==> config.mk <==
export PLATFORM = ihp-sg13g2
export DESIGN_NAME = drv_audio_i2s
export DESIGN_NICKNAME = d
export VERILOG_FILES = /design/src/rtl/pkg_audio.sv /design/src/rtl/drv_audio_i2s_clk.sv /design/src/rtl/drv_audio_i2s.sv
export SDC_FILE = /design/constraint.sdc
export NUM_CORES = 1
export LEC_CHECK = 0
export BUFFER_PORTS_ARGS = -buffer_cell sg13g2_buf_2
export CAP_MARGIN = 20
export CORE_ASPECT_RATIO = 0.7
export CORE_MARGIN = 20
export CORE_UTILIZATION = 40
export CTS_CLUSTER_SIZE = 7
export DETAILED_ROUTE_END_ITERATION = 12
export GPL_ROUTABILITY_DRIVEN = 0
export GPL_TIMING_DRIVEN = 0
export PLACE_DENSITY = 0.68
export SETUP_SLACK_MARGIN = 0.3
export SYNTH_ARGS = -nofsm -noshare
export SYNTH_HDL_FRONTEND = slang
export SYNTH_SLANG_ARGS = --single-unit
==> constraint.sdc <==
create_clock -name i_clk -period 3.85 [get_ports i_clk]
set_clock_uncertainty 0.2 [all_clocks]
set_input_delay 0.77 -clock i_clk [delete_from_list [all_inputs] [get_ports i_clk]]
set_output_delay 0.77 -clock i_clk [all_outputs]
set_load 0.02 [all_outputs]
==> src/rtl/pkg_audio.sv <==
// Shared types and limits for the audio serial (I2S / left-justified) codec driver.
package pkg_audio;

   typedef enum logic {
      AUDIO_MODE_I2S = 1'b0,
      AUDIO_MODE_LJ  = 1'b1
   } audio_mode_e;

   localparam int AUDIO_WIDTH_MIN = 16;
   localparam int AUDIO_WIDTH_MAX = 32;

   // Slot bit carrying the channel MSB: I2S delays the data one BCLK behind the LRCK edge.
   function automatic int data_offset(audio_mode_e mode);
      return (mode == AUDIO_MODE_I2S) ? 1 : 0;
   endfunction

endpackage

==> src/rtl/drv_audio_i2s_clk.sv <==
// Bit-clock generator: BCLK, its one-cycle fall/rise strobes, the frame bit counter and LRCK.
module drv_audio_i2s_clk #(
   parameter int P_SLOT     = 32,
   parameter int P_BCLK_DIV = 17,
   parameter int P_CNT_W    = 6
) (
   input  logic               i_clk,
   input  logic               i_rst,
   output logic               o_bclk,
   output logic               o_fall,
   output logic               o_rise,
   output logic               o_frame_start,
   output logic [P_CNT_W-1:0] o_cnt,
   output logic               o_lrck
);

   localparam int                 DIV_W     = $clog2(P_BCLK_DIV);
   localparam logic [DIV_W-1:0]   DIV_LAST  = DIV_W'(P_BCLK_DIV - 1);
   localparam logic [P_CNT_W-1:0] CNT_LAST  = P_CNT_W'(2 * P_SLOT - 1);
   localparam logic [P_CNT_W-1:0] CNT_RIGHT = P_CNT_W'(P_SLOT);

   logic [DIV_W-1:0]   div_q;
   logic               bclk_q;
   logic               lrck_q;
   logic               tick;
   logic [P_CNT_W-1:0] cnt_q;
   logic [P_CNT_W-1:0] cnt_nxt;

   assign tick          = (div_q == DIV_LAST);
   assign o_rise        = tick && !bclk_q;
   assign o_fall        = tick && bclk_q;
   assign o_frame_start = o_fall && (cnt_q == CNT_LAST);
   assign cnt_nxt       = (cnt_q == CNT_LAST) ? '0 : cnt_q + P_CNT_W'(1);

   // The counter parks on the last frame bit in reset so the first fall wraps it and opens a left slot.
   always_ff @(posedge i_clk or negedge i_rst) begin
      if (!i_rst) begin
         div_q  <= '0;
         bclk_q <= 1'b0;
         cnt_q  <= CNT_LAST;
         lrck_q <= 1'b0;
      end else begin
         div_q <= tick ? '0 : div_q + DIV_W'(1);
         if (tick) begin
            bclk_q <= !bclk_q;
         end
         if (o_fall) begin
            cnt_q  <= cnt_nxt;
            lrck_q <= (cnt_nxt >= CNT_RIGHT);
         end
      end
   end

   assign o_bclk = bclk_q;
   assign o_cnt  = cnt_q;
   assign o_lrck = lrck_q;

endmodule

==> src/rtl/drv_audio_i2s.sv <==
// Audio codec serial driver: DAC holding/shift datapath with valid/ready handshake, ADC deserialiser, XCK.
module drv_audio_i2s
   import pkg_audio::*;
#(
   parameter int          P_WIDTH    = 16,
   parameter int          P_SLOT     = 32,
   parameter int          P_BCLK_DIV = 17,
   parameter int          P_XCK_DIV  = 1,
   parameter audio_mode_e P_MODE     = AUDIO_MODE_I2S
) (
   input  logic                    i_clk,
   input  logic                    i_rst,
   output logic                    o_drv_xck,
   output logic                    o_drv_bclk,
   output logic                    o_drv_dac_dat,
   output logic                    o_drv_dac_clrck,
   input  logic                    i_drv_adc_dat,
   output logic                    o_drv_adc_clrck,
   input  logic [1:0][P_WIDTH-1:0] i_dat,
   input  logic                    i_val,
   output logic                    o_rdy,
   output logic [1:0][P_WIDTH-1:0] o_dat,
   output logic                    o_val,
   input  logic                    i_mute,
   output logic                    o_underrun
);

   localparam int                FRAME_BITS = 2 * P_SLOT;
   localparam int                CNT_W      = $clog2(FRAME_BITS);
   localparam int                OFF        = data_offset(P_MODE);
   localparam int                PAD        = P_SLOT - P_WIDTH - OFF;
   localparam int                XCK_W      = (P_XCK_DIV > 1) ? $clog2(P_XCK_DIV) : 1;
   localparam logic [CNT_W-1:0]  SLOT_LEN   = CNT_W'(P_SLOT);
   localparam logic [CNT_W-1:0]  DATA_OFF   = CNT_W'(OFF);
   localparam logic [CNT_W-1:0]  DATA_LEN   = CNT_W'(P_WIDTH);
   localparam logic [CNT_W-1:0]  LSB_POS    = CNT_W'(OFF + P_WIDTH - 1);
   localparam logic [XCK_W-1:0]  XCK_LAST   = XCK_W'(P_XCK_DIV - 1);

   logic                    bclk;
   logic                    bclk_fall;
   logic                    bclk_rise;
   logic                    frame_start;
   logic [CNT_W-1:0]        bit_cnt;
   logic                    lrck;

   logic [XCK_W-1:0]        xck_cnt;
   logic                    xck_q;

   logic                    rdy_en;
   logic                    hold_full;
   logic [1:0][P_WIDTH-1:0] hold_q;
   logic                    underrun_q;
   logic                    xfer;
   logic                    load_zero;
   logic [1:0][P_WIDTH-1:0] load_pair;
   logic [P_SLOT-1:0]       slot_l;
   logic [P_SLOT-1:0]       slot_r;
   logic [FRAME_BITS-1:0]   frame_img;
   logic [FRAME_BITS-1:0]   shift_q;
   logic                    dac_q;

   logic                    frame_act;
   logic                    ch_right;
   logic [CNT_W-1:0]        slot_bit;
   logic [CNT_W-1:0]        data_idx;
   logic                    in_data;
   logic [P_WIDTH-1:0]      adc_sh;
   logic [P_WIDTH-1:0]      adc_word;
   logic [P_WIDTH-1:0]      adc_left;
   logic [1:0][P_WIDTH-1:0] dat_q;
   logic                    val_q;

   drv_audio_i2s_clk #(
      .P_SLOT     (P_SLOT),
      .P_BCLK_DIV (P_BCLK_DIV),
      .P_CNT_W    (CNT_W)
   ) u_clk (
      .i_clk         (i_clk),
      .i_rst         (i_rst),
      .o_bclk        (bclk),
      .o_fall        (bclk_fall),
      .o_rise        (bclk_rise),
      .o_frame_start (frame_start),
      .o_cnt         (bit_cnt),
      .o_lrck        (lrck)
   );

   always_ff @(posedge i_clk or negedge i_rst) begin
      if (!i_rst) begin
         xck_cnt <= '0;
         xck_q   <= 1'b0;
      end else if (xck_cnt == XCK_LAST) begin
         xck_cnt <= '0;
         xck_q   <= !xck_q;
      end else begin
         xck_cnt <= xck_cnt + XCK_W'(1);
      end
   end

   assign o_rdy     = rdy_en && !hold_full;
   assign xfer      = i_val && o_rdy;
   assign load_pair = hold_full ? hold_q : i_dat;
   assign load_zero = i_mute || (!hold_full && !xfer);
   assign slot_l    = {{(P_SLOT - P_WIDTH){1'b0}}, load_pair[0]} << PAD;
   assign slot_r    = {{(P_SLOT - P_WIDTH){1'b0}}, load_pair[1]} << PAD;
   assign frame_img = load_zero ? '0 : {slot_l, slot_r};

   // Frame start always drains the holding register; a same-cycle transfer bypasses it.
   always_ff @(posedge i_clk or negedge i_rst) begin
      if (!i_rst) begin
         rdy_en     <= 1'b0;
         hold_full  <= 1'b0;
         hold_q     <= '0;
         underrun_q <= 1'b0;
      end else begin
         rdy_en     <= 1'b1;
         underrun_q <= 1'b0;
         if (frame_start) begin
            hold_full  <= 1'b0;
            underrun_q <= !hold_full && !xfer;
         end else if (xfer) begin
            hold_full <= 1'b1;
            hold_q    <= i_dat;
         end
      end
   end

   always_ff @(posedge i_clk or negedge i_rst) begin
      if (!i_rst) begin
         shift_q <= '0;
         dac_q   <= 1'b0;
      end else if (frame_start) begin
         dac_q   <= frame_img[FRAME_BITS-1];
         shift_q <= {frame_img[FRAME_BITS-2:0], 1'b0};
      end else if (bclk_fall) begin
         dac_q   <= shift_q[FRAME_BITS-1];
         shift_q <= {shift_q[FRAME_BITS-2:0], 1'b0};
      end
   end

   assign ch_right = (bit_cnt >= SLOT_LEN);
   assign slot_bit = ch_right ? bit_cnt - SLOT_LEN : bit_cnt;
   assign data_idx = slot_bit - DATA_OFF;
   assign in_data  = (data_idx < DATA_LEN);
   assign adc_word = {adc_sh[P_WIDTH-2:0], i_drv_adc_dat};

   // ADC sampling waits for the first full frame so the rise before it cannot yield a stray sample.
   always_ff @(posedge i_clk or negedge i_rst) begin
      if (!i_rst) begin
         frame_act <= 1'b0;
         adc_sh    <= '0;
         adc_left  <= '0;
         dat_q     <= '0;
         val_q     <= 1'b0;
      end else begin
         val_q <= 1'b0;
         if (frame_start) begin
            frame_act <= 1'b1;
         end
         if (bclk_rise && frame_act && in_data) begin
            adc_sh <= adc_word;
            if (slot_bit == LSB_POS) begin
               if (!ch_right) begin
                  adc_left <= adc_word;
               end else begin
                  dat_q <= {adc_word, adc_left};
                  val_q <= 1'b1;
               end
            end
         end
      end
   end

   assign o_drv_xck       = xck_q;
   assign o_drv_bclk      = bclk;
   assign o_drv_dac_dat   = dac_q;
   assign o_drv_dac_clrck = lrck;
   assign o_drv_adc_clrck = lrck;
   assign o_dat           = dat_q;
   assign o_val           = val_q;
   assign o_underrun      = underrun_q;

endmodule
[Word level (Yosys, flattened, before mapping)]
Cells that the tools add are included.
Storage, ports and cells
  register bits after elaboration: 180
  bits of input ports: 37
  output and inout bits: 40
  word-level logic and storage cells: 66
Operators by class
  add/sub/neg operators: 5
  order comparisons: 3
  eq/ne operators: 3
  multiplexer cells: 16
  bitwise operators: 2
  reductions and logical operators: 18
Operator list (count)
  64-bit 2-to-1 mux: 2
  63-bit 2-to-1 mux: 1
  32-bit 2-to-1 mux: 1
  6-bit greater-or-equal comparator (second input constant): 2
  6-bit 2-to-1 mux: 2
  1-bit 2-to-1 mux: 9
  1-bit logical AND: 8
  6-bit by 1-bit adder with 6-bit output (second input constant): 1
  6-bit by 5-bit == test with 1-bit output (second input constant): 1
  6-bit == test (second input constant): 1
  6-bit by 5-bit less-than comparator with 1-bit output (second input constant): 1
  3-bit AND reduction: 2
  6-bit by 1-bit subtractor with 6-bit output (second input constant): 1
  6-bit subtractor (second input constant): 1
  5-bit by 1-bit adder with 5-bit output (second input constant): 1
  5-bit == test (second input constant): 1
  5-bit 2-to-1 mux: 1
  1-bit zero test: 4
  2-bit nonzero test: 2
  1-bit inverter: 2
  2-bit AND reduction: 1
  1-bit adder (second input constant): 1
  1-bit logical OR: 1

[Logic depth before layout (Yosys ltp)]
Gate-level depths: netlist of run 1.
  depth in word-level cells: 8
  gate-level depth with buffers: 9
  gate-level depth less buffers: 4

[Hierarchy]
A second synthesis of run 1 with hierarchy kept.
Unflattened totals
  cells, all modules: 572
  area total of the unflattened synthesis: 12940.9 um^2
By module, submodules not included
  drv_audio_i2s: times used 1, cells each 516, area an instance 11848.7 um^2, seq. area each 7348.3 um^2
  drv_audio_i2s_clk: times used 1, cells each 56, area an instance 1092.3 um^2, seq. area each 636.9 um^2

[Least setup slack after synthesis of run 1]
No wires, ideal clock.
  kind: input port to flip-flop
  start point: in i_val
  end point: reg shift_q[27]
  setup time: 0.128 ns
  arrival time: 1.386 ns
  data required time: 3.522 ns
  slack: 2.136 ns
  cell stages on the path: 5
  buffers on the path: 1
  cells stage by stage: a21oi_1 > nor4_2 > buf_1 > a22oi_1 > o21ai_1
On the way
  word-level cells in the longest chain between the ends: 6
Ends and longest elaborated chain
  start: declaration: RTL line drv_audio_i2s.sv:20  | input logic i_val,
  1-bit logical AND: RTL line drv_audio_i2s.sv:101  | assign xfer = i_val && o_rdy;
  1-bit zero test: RTL line drv_audio_i2s.sv:103  | assign load_zero = i_mute || (!hold_full && !xfer);
  1-bit logical AND: RTL line drv_audio_i2s.sv:103
  1-bit logical OR: RTL line drv_audio_i2s.sv:103
  63-bit 2-to-1 mux: RTL line drv_audio_i2s.sv:106  | assign frame_img = load_zero ? '0 : {slot_l, slot_r};
  64-bit 2-to-1 mux: RTL line drv_audio_i2s.sv:132  | end else if (frame_start) begin
  end signal: assignment: RTL line drv_audio_i2s.sv:134  | shift_q <= {frame_img[FRAME_BITS-2:0], 1'b0};
  end signal: assignment: RTL line drv_audio_i2s.sv:137  | shift_q <= {shift_q[FRAME_BITS-2:0], 1'b0};
  end: declaration: RTL line drv_audio_i2s.sv:59  | logic [FRAME_BITS-1:0] shift_q;
No other way between the ends.
A chain may end at the register's enable or synchronous reset.

[Worst setup path in the final report of run 1]
  start point: reg u_clk.div_q[1]
  end point: reg dat_q (netlist bit o_dat[29])
On the way
  word-level cells in the longest chain between the ends: 5
Ends and longest elaborated chain
  start: declaration: RTL line drv_audio_i2s_clk.sv:22  | logic [DIV_W-1:0] div_q;
  start signal: assignment: RTL line drv_audio_i2s_clk.sv:43  | div_q <= tick ? '0 : div_q + DIV_W'(1);
  5-bit == test: RTL line drv_audio_i2s_clk.sv:29  | assign tick = (div_q == DIV_LAST);
  1-bit logical AND: RTL line drv_audio_i2s_clk.sv:30  | assign o_rise = tick && !bclk_q;
  1-bit logical AND (2 in a row): RTL line drv_audio_i2s.sv:160  | if (bclk_rise && frame_act && in_data) begin
  3-bit AND reduction (no source line)
  end signal: assignment: RTL line drv_audio_i2s.sv:166  | dat_q <= {adc_word, adc_left};
  end: declaration: RTL line drv_audio_i2s.sv:70  | logic [1:0][P_WIDTH-1:0] dat_q;
No other way between the ends.

==> results of run 1 <==
[layout make-up]
class                           count  area [um^2]
Fill cell                        1651        15170
Sequential cell                   163         7985
Multi-Input combinational cell    288         4001
Clock buffer                       49         1504
Timing Repair Buffer              135         1118
Buffer                             42        373.8
Inverter                           42        228.6
Clock inverter                      3        16.33
Tie cell                            1        7.258
[power by group through the flow]
| stage | Combinational, mW | Sequential (mW) | Clock, mW |
|---|---|---|---|
| finish | 0.170 | 2.46 | 1.79 |
| global route | 0.188 | 2.46 | 1.88 |
| CTS | 0.170 | 2.46 | 1.80 |
| detailed placement | 0.167 | 2.47 | 0 |
| global placement | 0.154 | 2.48 | 0 |
| floorplan | 0.104 | 2.46 | 0 |
[flip-flops by register name, indices dropped and copies added, names as in the netlist, 5 cells and up]
name and flops:
hold_q 32, adc_sh 15, shift_q 48, u_clk.div_q 5, u_clk.o_cnt 6, o_dat 32, adc_left 16
[kinds of logic after synthesis]
| kind of cell | after synthesis | synth area share |
|---|---|---|
| xor gates and xnor gates | 11 | 0.01268 |
| and+or+nand+nor | 65 | 0.04984 |
| AOI/OAI and AO/OA | 85 | 0.07185 |
| buffers and inverters | 84 | 0.04783 |
| other | 1 | 0.0005762 |
| DFF | 163 | 0.6340 |
| muxes | 127 | 0.1832 |
[critical path: stages, from the launching register on]
cell and delay, ns:
dfrbpq_1 0.23, nor3_2 0.15, nand4_1 0.29, nor4_2 0.46
buf_8 0.19, buf_1 0.27, mux2_1 0.23
[metal layers]
metal   routed length, um  part of all wire  track usage
Metal4                509             0.021    0.0002753
Metal2              12120              0.51       0.1609
Metal5                 83            0.0035            0
Metal3              11180              0.47       0.1154
[cell usage in the layout, fill, tap and decap left out, drive strengths merged]
cell type,instances
buf,226
dfrbpq,163
mux2,127
inv,45
a21oi,27
o21ai,26
nand3,21
a221oi,21
nor2,12
a22oi,11
nand2,9
xor2,6
xnor2,5
or2,4
nor3,4
nor4,4
nor2b,2
nand4,2
and2,2
or4,2
and3,1
or3,1
nand3b,1
tiehi,1
[per-stage QoR]
stage,worst slack (ns),power (mW),hold slack [ns],instance area (um^2),utilization
global placement,0.6983,2.633,0.03337,13290,0.4369
floorplan,2.136,2.565,0.06262,12600,-
CTS,1.621,4.431,0.04338,15230,0.5010
global route,1.515,4.535,0.05701,15230,0.5010
detailed placement,1.534,2.642,0.03505,13710,0.4510
finish,1.696,4.415,0.03957,15230,0.5010
[worst paths after layout]
check / cells after the start / end / slack (ns) / start
min in group asynchronous: 3 / hold_q[9] / 0.73 / i_rst
worst min-delay path: 1 / o_drv_xck / 0.04 / o_drv_xck
max in group asynchronous: 6 / adc_sh[13] / 1.93 / i_rst
worst max register to register: 6 / o_dat[29] / 1.70 / u_clk.div_q[1]
worst max-delay path: 6 / o_dat[29] / 1.70 / u_clk.div_q[1]
worst min register to register: 1 / o_drv_xck / 0.04 / o_drv_xck
==> out/metrics.csv, run 1 <==
metric;value;unit
status;complete, but fails checks;
failing checks;fanout limit;
Vias/cell;6.490;
initial antenna violation count;0;
cts bufs inserted;49;
Critical Path RT;3.89;ns
Layout Nets;759;
P_int;3.747;mW
Clk network pwr share;0.405;
worst min-delay path category;reg2reg;
Avg WL per Cell;33.04;um
Max-Cap Viols;0;
gr ovfl total;0;
most frequent cell after synthesis;dfrbpq_1;
fmax;464.3;MHz
TritonRoute pass-1 iters;4;
Switching Share;0.1509;
CTS tree;done;
Initial Util;0.4142;
mapped cell area;12600;um^2
largest net degree at the start of global routing;17;
average cell area after synthesis;23.50;um^2
unrepaired setup endpoints after global routing;false;
die width;252.1;um
post-synth top area share;0.6340;
crit path launch type;flip-flop;
Inst Count DP;671;
initial DRC count;235;
CP max FO;8;
die area;47510;um^2
Max VDD drop;2.685;mV
post-synth top area cell;dfrbpq_1;
Die H;188.5;um
Static Leak;1060;nW
# diodes;0;
Seq pwr share;0.557;
synthesis-to-finish area growth;20.94;%
Clock Sinks;163;
Crit path arrival time;2.20;ns
crit share post-route;0.5594;
max-slew violation count;0;
Comb power frac;0.038;
clk buf depth;3;
post-synthesis sequential area ratio;0.6340;
Synth warnings;1;
fraction of final layout cells sized beyond drive strength 1;0.2019;
Syn Inst Count;536;
synth top area cells;dfrbpq_1 63%, mux2_1 18%, a221oi_1 2.4%;
DRT antenna net count;0;
Total Routing Usage GR;0.06794;
syn_nets;573;
PortBufs;76;
number of global-route vias before repair;5179;
vias post-DR;4692;
slew at the pin with the worst max-slew slack;0.4645;ns
setup TNS;0;ns
Switching Power;0.6664;mW
minimum clock period;2.154;ns
Routed WL;23.89;mm
relative slew slack;0.8147;
HPWL after detailed placement;18.13;mm
first-pass GRT wire length;37.63;mm
WS Path Type;reg2reg;
post-cts resize count;0;
pins over their fanout limit;1;
row cnt;38;
Most used DFF post-synth;dfrbpq_1;
H-Tree Depth;5;
Core Area;30410;um^2
root buf cell;buf_8;
Cell Count, Final, Fillers Out;723;
Post-CTS Setup Inserts;0;
Tap Count;0;
number of remaining DRC errors;0;
crit path capture type;flip-flop;
Synth Register Bits;163;
clock latency on the worst-skew pair;0.37;ns
Final Setup Violations;0;
most frequent cells after synthesis;163 x dfrbpq_1, 125 x mux2_1, 42 x inv_1;
Top Ports;77;
pwr/cell area;289.8;nW/um^2
post-synth cell types;30;
hold buffers post-CTS;0;
Worst-path clk slew;0.02;ns
final hold violation count;0;
No activity file was read; power rests on OpenSTA's default activity.
==> inputs of run 2 (changes only) <==
Clock period 3.85 ns to 2.03 ns, I/O delays scaled along.
==> run 2 against run 1 <==
Effect of this change:
- the run still ends with fanout limit unresolved
- via count grew 1.2%
- critical path depth grew 3
- setup slack lost 1.3 ns
- core utilization grew 0.66 points
- register-to-register slack lost 1.3 ns
- flip-flop and latch count is the same
- critical path type unchanged
==> out/metrics.csv, run 2 (synthesis gave the netlist of run 1 again) <==
metric;value;unit;change
status;complete, but fails checks;;
failing checks;fanout limit;;
Tap Count;0;;unchanged
setup ws final;0.3856;ns;-1.311 ns
number of global-route vias before repair;5218;;+0.75%
fraction of final layout cells sized beyond drive strength 1;0.2343;;+0.03240
initial antenna violation count;0;;unchanged
Crit-path slowest cell;or4_1;;
Max-Cap Viols;0;;unchanged
R2R Setup Slk;0.39;ns;-1.31 ns
PortBufs;76;;unchanged
Total Routing Usage GR;0.06838;;+0.0004409
Core Area;30410;um^2;unchanged
fmax;608.1;MHz;+31%
number of remaining DRC errors;0;;unchanged
Metal2 WL;12.35;mm;+1.9%
Avg WL per Cell;32.85;um;-0.56%
crit path launch type;flip-flop;;
Clock Sinks;163;;unchanged
Die H;188.5;um;unchanged
clk buf depth;3;;unchanged
CP Cell Sequence;buf_2 > or4_1 > buf_2 > or2_1 > buf_1 > buf_1 > buf_2 > a221oi_1 > a21oi_1;;
Metal3 routed WL;11.28;mm;+0.89%
CTS tree;done;;
crit path capture type;flip-flop;;
WL Metal4;396;um;-22%
Max VDD drop;5.152;mV;+92%
initial DRC count;263;;+12%
die width;252.1;um;unchanged
unrepaired setup endpoints after global routing;true;;
slew at the pin with the worst max-slew slack;0.2922;ns;-0.1723 ns
synthesis-to-finish area growth;22.53;%;
Initial Util;0.4142;;unchanged
grt Metal2 use;0.1624;;+0.001468
Vias/cell;6.467;;-0.34%
gr ovfl total;0;;unchanged
largest net degree at the start of global routing;17;;unchanged
crit share post-route;0.8101;;+0.2506
Largest register FFs;48;;unchanged
Top reg by flops;shift_q;;
Worst-path clk slew;0.03;ns;about the same
root buf cell;buf_8;;
pins over their fanout limit;1;;unchanged
Crit path top cell by count;buf_2;;
setup TNS;0;ns;unchanged
pwr/cell area;542.7;nW/um^2;+87%
hold path depth;2;;+1
relative slew slack;0.8835;;+0.06871
minimum clock period;1.644;ns;-0.5094 ns
Metal4 Resource Use GR;0.0002753;;unchanged
pre-CTS WS;-0.1830;ns;-1.717 ns
CP max FO;8;;unchanged
Final Setup Violations;0;;unchanged
HPWL after detailed placement;18.13;mm;unchanged
TritonRoute pass-1 iters;4;;unchanged
Layout Nets;770;;+1.4%
# diodes;0;;unchanged
H-Tree Depth;5;;unchanged
worst r2r path cells;9;;+3
DRT antenna net count;0;;unchanged
die area;47510;um^2;unchanged
vias post-DR;4747;;+1.2%
cts bufs inserted;49;;unchanged
Static Leak;1052;nW;-0.73%
Metal3 Use GR;0.1158;;+0.0004241
row cnt;38;;unchanged
commonest cells after routing, fill and taps aside;163 x dfrbpq_1, 125 x mux2_1, 100 x buf_2;;
clock latency on the worst-skew pair;0.37;ns;about the same
Top Ports;77;;unchanged
Routed WL;24.11;mm;+0.95%
WS Path Type;reg2reg;;
Critical Path RT;2.07;ns;-1.82 ns
Crit path arrival time;1.69;ns;-0.51 ns
leading cell type in the layout, fill and taps excluded;dfrbpq_1;;
GR peak layer;Metal2;;
final hold violation count;0;;unchanged
max-slew violation count;0;;unchanged
CP max stage delay;0.22;ns;-0.24 ns
worst min-delay path category;in2reg;;
first-pass GRT wire length;37.81;mm;+0.50%
==> run 2: layout make-up <==
cell class / instances / area [um^2]
multi-input combinational: 288 / 4008
sequential: 163 / 7985
inverter: 42 / 228.6
timing repair buffer: 146 / 1303
clock inverter: 3 / 16.33
clock buffer: 49 / 1504
buffer: 42 / 381.0
tie: 1 / 7.258
fill: 1638 / 14970
==> run 2: worst paths after layout <==
path                          endpoint      startpoint
setup / recovery           shift_q[57]  u_clk.o_cnt[0]
hold / removal              hold_q[13]       i_dat[13]
setup reg to reg           shift_q[57]  u_clk.o_cnt[0]
hold reg to reg              o_drv_xck       o_drv_xck
max in group asynchronous   adc_sh[13]           i_rst
min in group asynchronous    hold_q[9]           i_rst
==> run 2: per-stage QoR <==
| step | cells | area (um^2) | power (mW) | util | hold WS [ns] |
|---|---|---|---|---|---|
| floorplan | 536 | 12600 | 4.864 | - | 0.06262 |
| global placement | 612 | 13290 | 4.993 | 0.4369 | 0.03337 |
| detailed placement | 671 | 13710 | 5.010 | 0.4510 | 0.03505 |
| CTS | 731 | 15350 | 8.404 | 0.5048 | 0.01088 |
| global route | 734 | 15430 | 8.602 | 0.5076 | 0.004504 |
| finish | 734 | 15430 | 8.375 | 0.5076 | 0.03757 |
==> run 2: where the power goes <==
| part | internal [mW] | total (mW) | switching (mW) |
|---|---|---|---|
| logic | 0.183 | 0.322 | 0.139 |
| clock network | 2.34 | 3.39 | 1.05 |
| registers | 4.59 | 4.66 | 0.0741 |
==> run 2: layer usage <==
layer	vias to the layer above	part of all wire
Metal3	78	0.47
Metal2	2235	0.51
Metal4	12	0.016
Metal1	2422	-
Metal5	-	0.0040
==> run 2: worst max-delay path, delay by kind of cell (launching register included) <==
kind | cells | cell delay, ns
buffers and inverters | 5 | 0.56
AND/OR/NAND/NOR | 2 | 0.33
AO/OA/AOI/OAI | 2 | 0.25
flip-flops | 1 | 0.16
==> run 2: what timing repair did <==
| item | 4_1_cts | 5_1_grt |
|---|---|---|
| gates resized for setup | 14 | 17 |
| setup endpoints to repair | 96 | 102 |
| hold buffers | 0 | 0 |
| setup buffers | 8 | 3 |
| pin swaps | 5 | 5 |
==> inputs of run 3 (changes only) <==
Settings changed: PLACE_DENSITY 0.68 to 0.7.
Clock period 2.03 ns to 1.5 ns, I/O delays scaled along.
==> run 3 against run 2 <==
Effect of this change:
- worst hold slack got worse by 0.0014 ns
- sequential power rose by 36%
- largest cell class unchanged
- global-route usage is 0.62 points higher
- setup slack worse by 0.51 ns
- highest routed layer is now Metal4
- the run ends with fanout limit, setup timing unresolved
- wire length up 13%
- non-clock buffer count is 85 higher
- cell area rose by 21%
==> out/metrics.csv, run 3 (synthesis gave the netlist of run 1 again) <==
metric;value;unit;change
status;complete, but fails checks;;
failing checks;fanout limit, setup timing;;
P_int;9.686;mW;+36%
fmax;614.8;MHz;+1.1%
Switching Power;1.752;mW;+38%
initial DRC count;343;;+30%
Layout Utilization;0.6137;;+0.1062
Worst-path clk slew;0.03;ns;about the same
Top Ports;77;;unchanged
initial antenna violation count;0;;unchanged
Crit path top cell by count;buf_8;;
worst hold endpoint;o_underrun;;
R2R Path Start;u_clk.o_cnt[0];;
crit path capture type;flip-flop;;
CP Cell Sequence;buf_8 > buf_1 > buf_8 > nand4_1 > buf_2 > nor4_2 > buf_4 > buf_8 > buf_16 > mux2_1;;
hold path start;i_val;;
WL Metal4;548;um;+38%
setup TNS;-8.315;ns;-8.315 ns
Final Setup Violations;127;;+127
clock latency on the worst-skew pair;0.37;ns;about the same
gr ovfl total;0;;unchanged
pins over their fanout limit;1;;unchanged
Die H;188.5;um;unchanged
Clk network pwr share;0.404;;about the same
number of global-route vias before repair;5644;;+8.2%
Total Routing Usage GR;0.07457;;+0.006193
root buf cell;buf_8;;
Critical Path RT;1.54;ns;-0.53 ns
H-Tree Depth;5;;unchanged
number of remaining DRC errors;0;;unchanged
CTS tree;done;;
hold path depth;3;;+1
fill cell count;1328;;-19%
HPWL after detailed placement;17.90;mm;-1.3%
row cnt;38;;unchanged
max-slew violation count;0;;unchanged
Metal3 routed WL;11.67;mm;+3.5%
Switching Share;0.1532;;+0.001916
Initial Util;0.4142;;unchanged
Seq pwr share;0.552;;-0.004
CP max FO;8;;unchanged
relative slew slack;0.8926;;+0.009141
Crit path arrival time;1.67;ns;-0.02 ns
Max-Cap Viols;0;;unchanged
die width;252.1;um;unchanged
cts bufs inserted;49;;unchanged
DRT antenna net count;0;;unchanged
Vias/cell;6.355;;-1.7%
final hold violation count;0;;unchanged
clk buf depth;3;;unchanged
fraction of final layout cells sized beyond drive strength 1;0.3390;;+0.1047
FF-to-FF End;o_dat[30];;
minimum clock period;1.626;ns;-0.01793 ns
synthesis-to-finish area growth;48.16;%;
CP max stage delay;0.19;ns;-0.03 ns
slew at the pin with the worst max-slew slack;0.2693;ns;-0.02292 ns
PortBufs;76;;unchanged
WS Path Type;reg2reg;;
highest metal used;Metal4;;
Top reg by flops;shift_q;;
worst min-delay path category;in2reg;;
leading cell type in the layout, fill and taps excluded;dfrbpq_1;;
Layout Nets;855;;+11%
pwr/cell area;613.0;nW/um^2;+13%
first-pass GRT wire length;41.22;mm;+9.0%
Tap Count;0;;unchanged
Largest register FFs;48;;unchanged
crit share post-route;1.084;;+0.2743
Crit-path slowest cell;dfrbpq_2;;
Power, Total;11.44;mW;+37%
largest net degree at the start of global routing;17;;unchanged
TritonRoute pass-1 iters;4;;unchanged
R2R Setup Slk;-0.13;ns;-0.51 ns
setup ws final;-0.1265;ns;-0.5121 ns
Max VDD drop;9.149;mV;+78%
Core Area;30410;um^2;unchanged
Static Leak;960.7;nW;-8.7%
Avg WL per Cell;33.23;um;+1.2%
worst r2r path cells;10;;+1
die area;47510;um^2;unchanged
Routed WL;27.25;mm;+13%
Metal2 WL;15.03;mm;+22%
Clock Sinks;163;;unchanged
pre-CTS WS;-0.6021;ns;-0.4191 ns
crit path launch type;flip-flop;;
commonest cells after routing, fill and taps aside;134 x dfrbpq_1, 125 x mux2_1, 103 x buf_8;;
# diodes;0;;unchanged
Comb power frac;0.044;;+0.006
unrepaired setup endpoints after global routing;true;;
vias post-DR;5211;;+9.8%
## run 3: cell count changes in the layout (fill, tap and decap cells not counted), moves of 6 or more
cell / delta
buf_1: -16
buf_16: +32
buf_2: -23
buf_4: -6
buf_8: +66
dfrbpq_1: -29
dfrbpq_2: +29
dlygate4sd3_1: +33
## run 3: area by class of cell
| cell class | instances | area (um^2) | area share |
|---|---|---|---|
| flip-flops and latches | 163 | 8038 | 0.4307 |
| multi-input cells | 288 | 4046 | 0.2168 |
| repair buffers | 231 | 3788 | 0.2030 |
| clock buffers | 50 | 1511 | 0.08099 |
| plain buffers | 42 | 1023 | 0.05484 |
| inverters | 42 | 230.4 | 0.01235 |
| clock inverters | 3 | 16.33 | 0.0008751 |
| tie cells | 1 | 7.258 | 0.0003889 |
## run 3: worst max path at each step
stage	start	endpoint	slack (ns)	cells past startpoint
global placement	i_rst	hold_q[23]	-1.22	1
floorplan	u_clk.div_q[2]	o_dat[0]	-0.04	5
finish	u_clk.o_cnt[0]	o_dat[30]	-0.13	10
CTS	u_clk.o_cnt[0]	hold_q[2]	-0.05	8
global route	u_clk.o_cnt[0]	o_dat[4]	-0.19	10
detailed placement	u_clk.div_q[2]	o_dat[4]	-0.60	6
## run 3: layer usage
layer   GRT usage  vias up
Metal5          0        -
Metal4  0.0009175        0
Metal3     0.1183      111
Metal2     0.1869     2502
Metal1          -     2598
## run 3: power by group through the flow
stage          Sequential [mW]  Clock, mW  Combinational [mW]
6_report                  6.32       4.62               0.502
3_3_place_gp              6.37          0               0.391
3_5_place_dp              6.35          0               0.429
4_1_cts                   6.31       4.64               0.493
5_1_grt                   6.33       4.86               0.553
2_1_floorplan             6.32          0               0.267
## run 3: metrics by stage
step	area (um^2)	hold WS [ns]	instances
after floorplan	12910	0.06262	536
after global placement	13600	0.03350	612
after detailed placement	14030	0.03715	671
after CTS	17980	-0.06169	808
after global routing	18660	0.04422	820
final	18660	0.03614	820
## run 3: repair_timing
item | CTS | global route
gates resized for setup | 164 | 74
pin swaps | 40 | 25
cloned | 0 | 0
hold buffers | 32 | 1
endpoints found under the setup margin | 172 | 196
setup buffers | 52 | 11
hold endpoints to repair | 35 | 1
## run 3: worst max-delay path, delay by kind of cell, from the launching register on
family,cells,cell delay [ns]
buf+inv,7,0.72
simple gates,2,0.25
flops,1,0.19
mux,1,0.15
